==> config.mk <==
export PLATFORM = asap7
export DESIGN_NAME = openram_march_bist
export DESIGN_NICKNAME = d
export VERILOG_FILES = /design/src/rtl/openram_march_bist.sv
export SDC_FILE = /design/constraint.sdc
export NUM_CORES = 1
export LEC_CHECK = 0
export BUFFER_PORTS_ARGS = -buffer_cell BUFx2_ASAP7_75t_R
export CAP_MARGIN = 20
export CELL_PAD_IN_SITES_DETAIL_PLACEMENT = 1
export CELL_PAD_IN_SITES_GLOBAL_PLACEMENT = 1
export CORE_ASPECT_RATIO = 1.25
export CORE_MARGIN = 3
export CORE_UTILIZATION = 45
export CORNER = TC
export DETAILED_ROUTE_END_ITERATION = 10
export HOLD_SLACK_MARGIN = 5.0
export PLACE_DENSITY = 0.82
export SYNTH_ARGS = -nofsm -noshare
export SYNTH_HDL_FRONTEND = slang
export SYNTH_SLANG_ARGS = --single-unit
==> constraint.sdc <==
# times in ps, capacitances in fF
create_clock -name clk -period 470 [get_ports clk]
set_input_delay 47 -clock clk [delete_from_list [all_inputs] [get_ports clk]]
set_output_delay 47 -clock clk [all_outputs]
set_load 10 [all_outputs]
==> src/rtl/openram_march_bist.sv <==
// March C- built-in self test controller for an OpenRAM single-port SRAM.
// Runs E0 up(w0); E1 up(r0,w1); E2 up(r1,w0); E3 down(r0,w1); E4 down(r1,w0);
// E5 down(r0) against a latched data background and records miscompares.
module openram_march_bist #(
    parameter int ADDR_WIDTH  = 4,
    parameter int DATA_WIDTH  = 32,
    parameter int WMASK_WIDTH = 4,
    parameter int RD_LAT      = 1,
    parameter int CNT_WIDTH   = 8
) (
    input  logic                   clk,
    input  logic                   rst_n,
    input  logic                   start,
    input  logic                   abort,
    input  logic                   stop_on_fail,
    input  logic [DATA_WIDTH-1:0]  bg,
    output logic                   csb,
    output logic                   web,
    output logic [WMASK_WIDTH-1:0] wmask,
    output logic [ADDR_WIDTH-1:0]  addr,
    output logic [DATA_WIDTH-1:0]  din,
    input  logic [DATA_WIDTH-1:0]  dout,
    output logic                   busy,
    output logic                   done,
    output logic                   fail,
    output logic [ADDR_WIDTH-1:0]  fail_addr,
    output logic [2:0]             fail_elem,
    output logic [CNT_WIDTH-1:0]   fail_count
);

    typedef enum logic [2:0] {
        IDLE,
        WR,
        RD,
        CMP,
        DONE
    } state_t;

    localparam logic [1:0] LAT_LAST = 2'(RD_LAT);

    state_t                 state, state_n;
    logic [2:0]             elem, elem_n;
    logic                   op_idx, op_n;
    logic [1:0]             lat_cnt, lat_n;
    logic [DATA_WIDTH-1:0]  bg_q;

    logic                   csb_n, web_n;
    logic [WMASK_WIDTH-1:0] wmask_n;
    logic [ADDR_WIDTH-1:0]  addr_n;
    logic [DATA_WIDTH-1:0]  din_n;

    logic                   last_op, down, addr_last, seq_end;
    logic [2:0]             nxt_elem;
    logic [ADDR_WIDTH-1:0]  nxt_addr;
    logic                   nxt_op;

    logic                   start_acc, check, done_set, issue, is_wr;
    logic [2:0]             iss_elem;
    logic [ADDR_WIDTH-1:0]  iss_addr;
    logic                   iss_op;
    logic [DATA_WIDTH-1:0]  src;

    logic [DATA_WIDTH-1:0]  exp_data;
    logic                   miscmp;

    assign busy = (state == WR) || (state == RD) || (state == CMP);

    // Expected read value: elements 2 and 4 read "1" (~bg), the others read "0" (bg)
    always_comb begin
        exp_data = ((elem == 3'd2) || (elem == 3'd4)) ? ~bg_q : bg_q;
        miscmp   = (dout != exp_data);
    end

    // Position of the op that follows the current one (elem, addr, op index)
    always_comb begin
        last_op   = (elem == 3'd0) || (elem == 3'd5) || op_idx;
        down      = (elem >= 3'd3);
        addr_last = down ? (addr == '0) : (addr == '1);
        nxt_elem  = elem;
        nxt_addr  = addr;
        nxt_op    = 1'b0;
        seq_end   = 1'b0;
        if (!last_op) begin
            nxt_op = 1'b1;
        end else if (addr_last) begin
            if (elem == 3'd5) begin
                seq_end = 1'b1;
            end else begin
                nxt_elem = elem + 3'd1;
                nxt_addr = (elem >= 3'd2) ? '1 : '0;
            end
        end else begin
            nxt_addr = down ? (addr - ADDR_WIDTH'(1)) : (addr + ADDR_WIDTH'(1));
        end
    end

    // Next-state and next SRAM-port values; SRAM outputs are registered
    always_comb begin
        state_n   = state;
        elem_n    = elem;
        op_n      = op_idx;
        lat_n     = lat_cnt;
        csb_n     = 1'b1;
        web_n     = 1'b1;
        wmask_n   = wmask;
        addr_n    = addr;
        din_n     = din;
        start_acc = 1'b0;
        check     = 1'b0;
        done_set  = 1'b0;
        issue     = 1'b0;
        is_wr     = 1'b0;
        iss_elem  = nxt_elem;
        iss_addr  = nxt_addr;
        iss_op    = nxt_op;
        src       = bg_q;

        unique case (state)
            IDLE: begin
                if (start && !abort) begin
                    start_acc = 1'b1;
                    issue     = 1'b1;
                    iss_elem  = 3'd0;
                    iss_addr  = '0;
                    iss_op    = 1'b0;
                    src       = bg;
                end
            end
            WR: begin
                if (seq_end) begin
                    state_n  = DONE;
                    done_set = 1'b1;
                end else begin
                    issue = 1'b1;
                end
            end
            RD: begin
                state_n = CMP;
                lat_n   = 2'd1;
            end
            CMP: begin
                if (lat_cnt == LAT_LAST) begin
                    check = 1'b1;
                    if ((miscmp && stop_on_fail) || seq_end) begin
                        state_n  = DONE;
                        done_set = 1'b1;
                    end else begin
                        issue = 1'b1;
                    end
                end else begin
                    lat_n = lat_cnt + 2'd1;
                end
            end
            DONE: state_n = IDLE;
            default: state_n = IDLE;
        endcase

        if (issue) begin
            is_wr   = (iss_elem == 3'd0) || iss_op;
            state_n = is_wr ? WR : RD;
            elem_n  = iss_elem;
            addr_n  = iss_addr;
            op_n    = iss_op;
            csb_n   = 1'b0;
            web_n   = !is_wr;
            if (is_wr) begin
                wmask_n = '1;
                din_n   = iss_elem[0] ? ~src : src;
            end
        end

        // Abort overrides everything, including the compare of this cycle
        if (abort && busy) begin
            state_n  = IDLE;
            elem_n   = elem;
            op_n     = op_idx;
            csb_n    = 1'b1;
            web_n    = 1'b1;
            wmask_n  = wmask;
            addr_n   = addr;
            din_n    = din;
            done_set = 1'b0;
            check    = 1'b0;
        end
    end

    // Sequencer state and registered SRAM port
    always_ff @(posedge clk or negedge rst_n) begin
        if (!rst_n) begin
            state   <= IDLE;
            elem    <= '0;
            op_idx  <= 1'b0;
            lat_cnt <= '0;
            csb     <= 1'b1;
            web     <= 1'b1;
            wmask   <= '0;
            addr    <= '0;
            din     <= '0;
            bg_q    <= '0;
        end else begin
            state   <= state_n;
            elem    <= elem_n;
            op_idx  <= op_n;
            lat_cnt <= lat_n;
            csb     <= csb_n;
            web     <= web_n;
            wmask   <= wmask_n;
            addr    <= addr_n;
            din     <= din_n;
            if (start_acc) begin
                bg_q <= bg;
            end
        end
    end

    // Sticky completion flag
    always_ff @(posedge clk or negedge rst_n) begin
        if (!rst_n) begin
            done <= 1'b0;
        end else if (start_acc) begin
            done <= 1'b0;
        end else if (done_set) begin
            done <= 1'b1;
        end
    end

    // Miscompare bookkeeping: first-fail location and saturating count
    always_ff @(posedge clk or negedge rst_n) begin
        if (!rst_n) begin
            fail       <= 1'b0;
            fail_addr  <= '0;
            fail_elem  <= '0;
            fail_count <= '0;
        end else if (start_acc) begin
            fail       <= 1'b0;
            fail_addr  <= '0;
            fail_elem  <= '0;
            fail_count <= '0;
        end else if (check && miscmp) begin
            fail <= 1'b1;
            if (!fail) begin
                fail_addr <= addr;
                fail_elem <= elem;
            end
            if (fail_count != '1) begin
                fail_count <= fail_count + CNT_WIDTH'(1);
            end
        end
    end

endmodule

==> impl_metrics.json <==
{
  "status": "finished clean",
  "ant_nets": 0,
  "setup_tns_ps": 0,
  "root_buffer": "BUFx4",
  "synthCells": 673,
  "synthSimpleGateAreaFrac_pct": 19.3,
  "switchingPower_uw": 785,
  "yosys-top-cells-area": "DFFASRHQNx1 (40%), NOR2x1 (7.7%), AO21x1 (7.6%), XOR2x2 (5.8%), AOI21x1 (5.1%)",
  "vias": 6916,
  "fin_crit_ps": 434,
  "required_ps": 518,
  "busiest_layer": "M3",
  "power_density_nw_per_um2": 15100,
  "p_sw_share_pct": 48.4,
  "cp_max_fo": 32,
  "drt-pass1-iter-count": 4,
  "min_path_type": "input port to register",
  "finalHoldViolations": 0,
  "synth-seq-cells": 97,
  "place_ws_ps": 40.6,
  "finalSetupViolations": 0,
  "yosysTopAreaCell": "DFFASRHQNx1",
  "cts_buffers": 9,
  "synthTopCellsByCount": "INVx1 (105), DFFASRHQNx1 (97), NOR2x1 (80), AO21x1 (79), AOI21x1 (40)",
  "fin_area_um2": 108,
  "grt_use_total_pct": 7.18,
  "initialDrtViolationCount": 182,
  "power_mw": 1.62,
  "comb_power_share_pct": 61.8,
  "globalRoutem3Util_pct": 15.7,
  "synth_compound_area_share_pct": 24.0,
  "worstSetupStartpointType": "register",
  "die_w_um": 18.7,
  "rows": 58,
  "cts_tree": "done",
  "use_m4_pct": 3.42,
  "clock_power_share_pct": 8.9,
  "gp_congestion": 0.555,
  "path_class": "register to register",
  "cp-end-kind": "register",
  "clock_path_buffers": 2,
  "htreeDepth": 3,
  "via_per_inst": 6.93,
  "power.leakage_nw": 73.0,
  "grt_pass1_wl_um": 3760,
  "postCtsSetupRepairBufs": 0,
  "yosys.cell_count.top_type": "INVx1",
  "max_slew_margin_pct": 24.7,
  "syn_to_final_growth_pct": 17.9,
  "insertedDiodeCount": 0,
  "endpoint": "din[10]$_DFFE_PN0P_",
  "clk_latency_ps": 67,
  "startpoint": "elem[1]$_DFFE_PN0P_",
  "syn_area_um2": 91.2,
  "yosys_warnings": 1,
  "fin_hold_ws_ps": 9.36,
  "grt_pass1_vias": 6820,
  "dpl-instance-area_um2": 106,
  "synthAdderAreaFrac_pct": 0.447,
  "r2r_slack_ps": 36,
  "synth_comb_area_leader": "compound AO/OA/AOI/OAI gates",
  "routed_wl_um": 2460,
  "io_buffer_count": 128,
  "async_flop_share_pct": 100,
  "core_um2": 199,
  "r2r_start": "elem[1]$_DFFE_PN0P_",
  "rr_endpoint": "din[10]$_DFFE_PN0P_",
  "synth-seq-area-share_pct": 40.3,
  "fmax_ghz": 2.30,
  "drc": 0,
  "synth_xor_area_share_pct": 6.34,
  "grt_start_max_net_pins": 89,
  "ys.flop_type": "DFFASRHQNx1",
  "synth_cell_types": 41,
  "boundaryPins": 129,
  "numClockSinks": 97,
  "fin_cells": 998,
  "synth_top_area_share_pct": 40.3,
  "cts_hold_buf": 2,
  "gr-total-overflow": 0,
  "start_util_pct": 45.9,
  "cap_viol_max_count": 0,
  "final_util_pct": 54.1,
  "worstPathArrival_ps": 482,
  "use_m2_pct": 13.1,
  "setup_ws_ps": 35.6,
  "timing.final.crit_share_pct": 92.4,
  "die-area_um2": 411,
  "die_y_um": 21.9,
  "cts_resized": 0,
  "avgSynthCellArea_um2": 0.136,
  "avgRoutedWirePerCell_um": 2.47,
  "power.internal_uw": 836,
  "drive_above_1_share_pct": 32.3,
  "fin_worst_skew_ps": 5.03,
  "place_inst": 980,
  "path_clk_slew_ps": 30,
  "drv_slew": 0,
  "peakVddDrop_uv": 3190,
  "rsz0062_at_grt": "false",
  "fin_nets": 948,
  "tightest_slew_ps": 241,
  "reg2reg_depth": 9,
  "power_frac_seq_pct": 29.2,
  "place_hpwl_um": 1940
}
## area by class of cell
| class | instances | area (um^2) |
|---|---|---|
| clock buffer | 13 | 1.47 |
| inverter | 107 | 4.71 |
| tap | 116 | 3.38 |
| tie | 97 | 4.24 |
| fill | 1457 | 91.2 |
| clock inverter | 3 | 0.262 |
| sequential | 97 | 36.8 |
| multi-input combinational | 422 | 45.7 |
| timing repair buffer | 143 | 11.0 |
## power groups by stage
| stage | Clock (mW) | Sequential (mW) | Combinational [mW] |
|---|---|---|---|
| detailed placement | 0 | 0.482 | 1.01 |
| CTS | 0.146 | 0.475 | 1.01 |
| global route | 0.153 | 0.482 | 1.05 |
| floorplan | 0 | 0.462 | 0.861 |
| finish | 0.144 | 0.474 | 1.00 |
| global placement | 0 | 0.479 | 0.990 |
## flip-flops by register name, indices dropped and copies added, names as in the netlist
register,flops
addr,4
bg_q,32
csb,1
din,32
done,1
elem,3
fail,1
fail_addr,4
fail_count,8
fail_elem,3
lat_cnt,2
op_idx,1
state,3
web,1
wmask,1
## logic make-up (layout without fill, tap and decap cells)
kind of cell / Yosys count / count (layout)
AO/OA/AOI/OAI: 197 / 197
adder cells (fa/ha/maj): 2 / 2
other: 1 / 97
buffers and inverters: 153 / 266
XOR/XNOR: 36 / 36
AND/OR/NAND/NOR: 187 / 187
flip-flops: 97 / 97
## critical path: stages (launching register included)
cell,delay (ps)
DFFASRHQNx1,72
BUFx3,34
OAI21x1,46
OR2x6,43
NAND2x2,12
AO221x1,49
AO22x2,39
BUFx3,36
OA211x2,56
AOI21x1,14
## worst min path at each step
stage                                       to  slack, ps            startpoint  depth (start not counted)
after floorplan                  csb$_DFF_PN1_         20                 rst_n                          0
after CTS                 bg_q[16]$_DFFE_PN0P_          8                bg[16]                          4
after global routing      bg_q[16]$_DFFE_PN0P_          6                bg[16]                          4
after global placement    wmask[0]$_DFFE_PN0P_         56  wmask[0]$_DFFE_PN0P_                          1
after detailed placement  wmask[0]$_DFFE_PN0P_         57  wmask[0]$_DFFE_PN0P_                          1
final                     bg_q[16]$_DFFE_PN0P_          9                bg[16]                          4
## placed cells by master, fill, tap and decap left out, drive strengths merged, types with 2 or more instances in the layout
cell type / instances
TIEHI: 97
AO222: 2
OA21: 12
OR4: 13
AO21: 80
OA33: 3
NOR2: 80
OR2: 6
OR3: 12
INV: 110
AO31: 5
AOI21: 40
XOR2: 34
AO32: 5
AND5: 2
OAI21: 3
OA211: 39
NAND3: 2
AOI211: 2
BUF: 156
FA: 2
AND4: 25
NAND2: 18
AO211: 2
DFFASRHQN: 97
AND3: 8
AND2: 14
XNOR2: 2
OR5: 7
## metal layers
metal	share of wire, %	wire length [um]
M2	32	777
M4	11	271
M6	0	0
M5	5.3	130
M3	52	1280
M7	0	0
(Power assumes the default switching activity.)
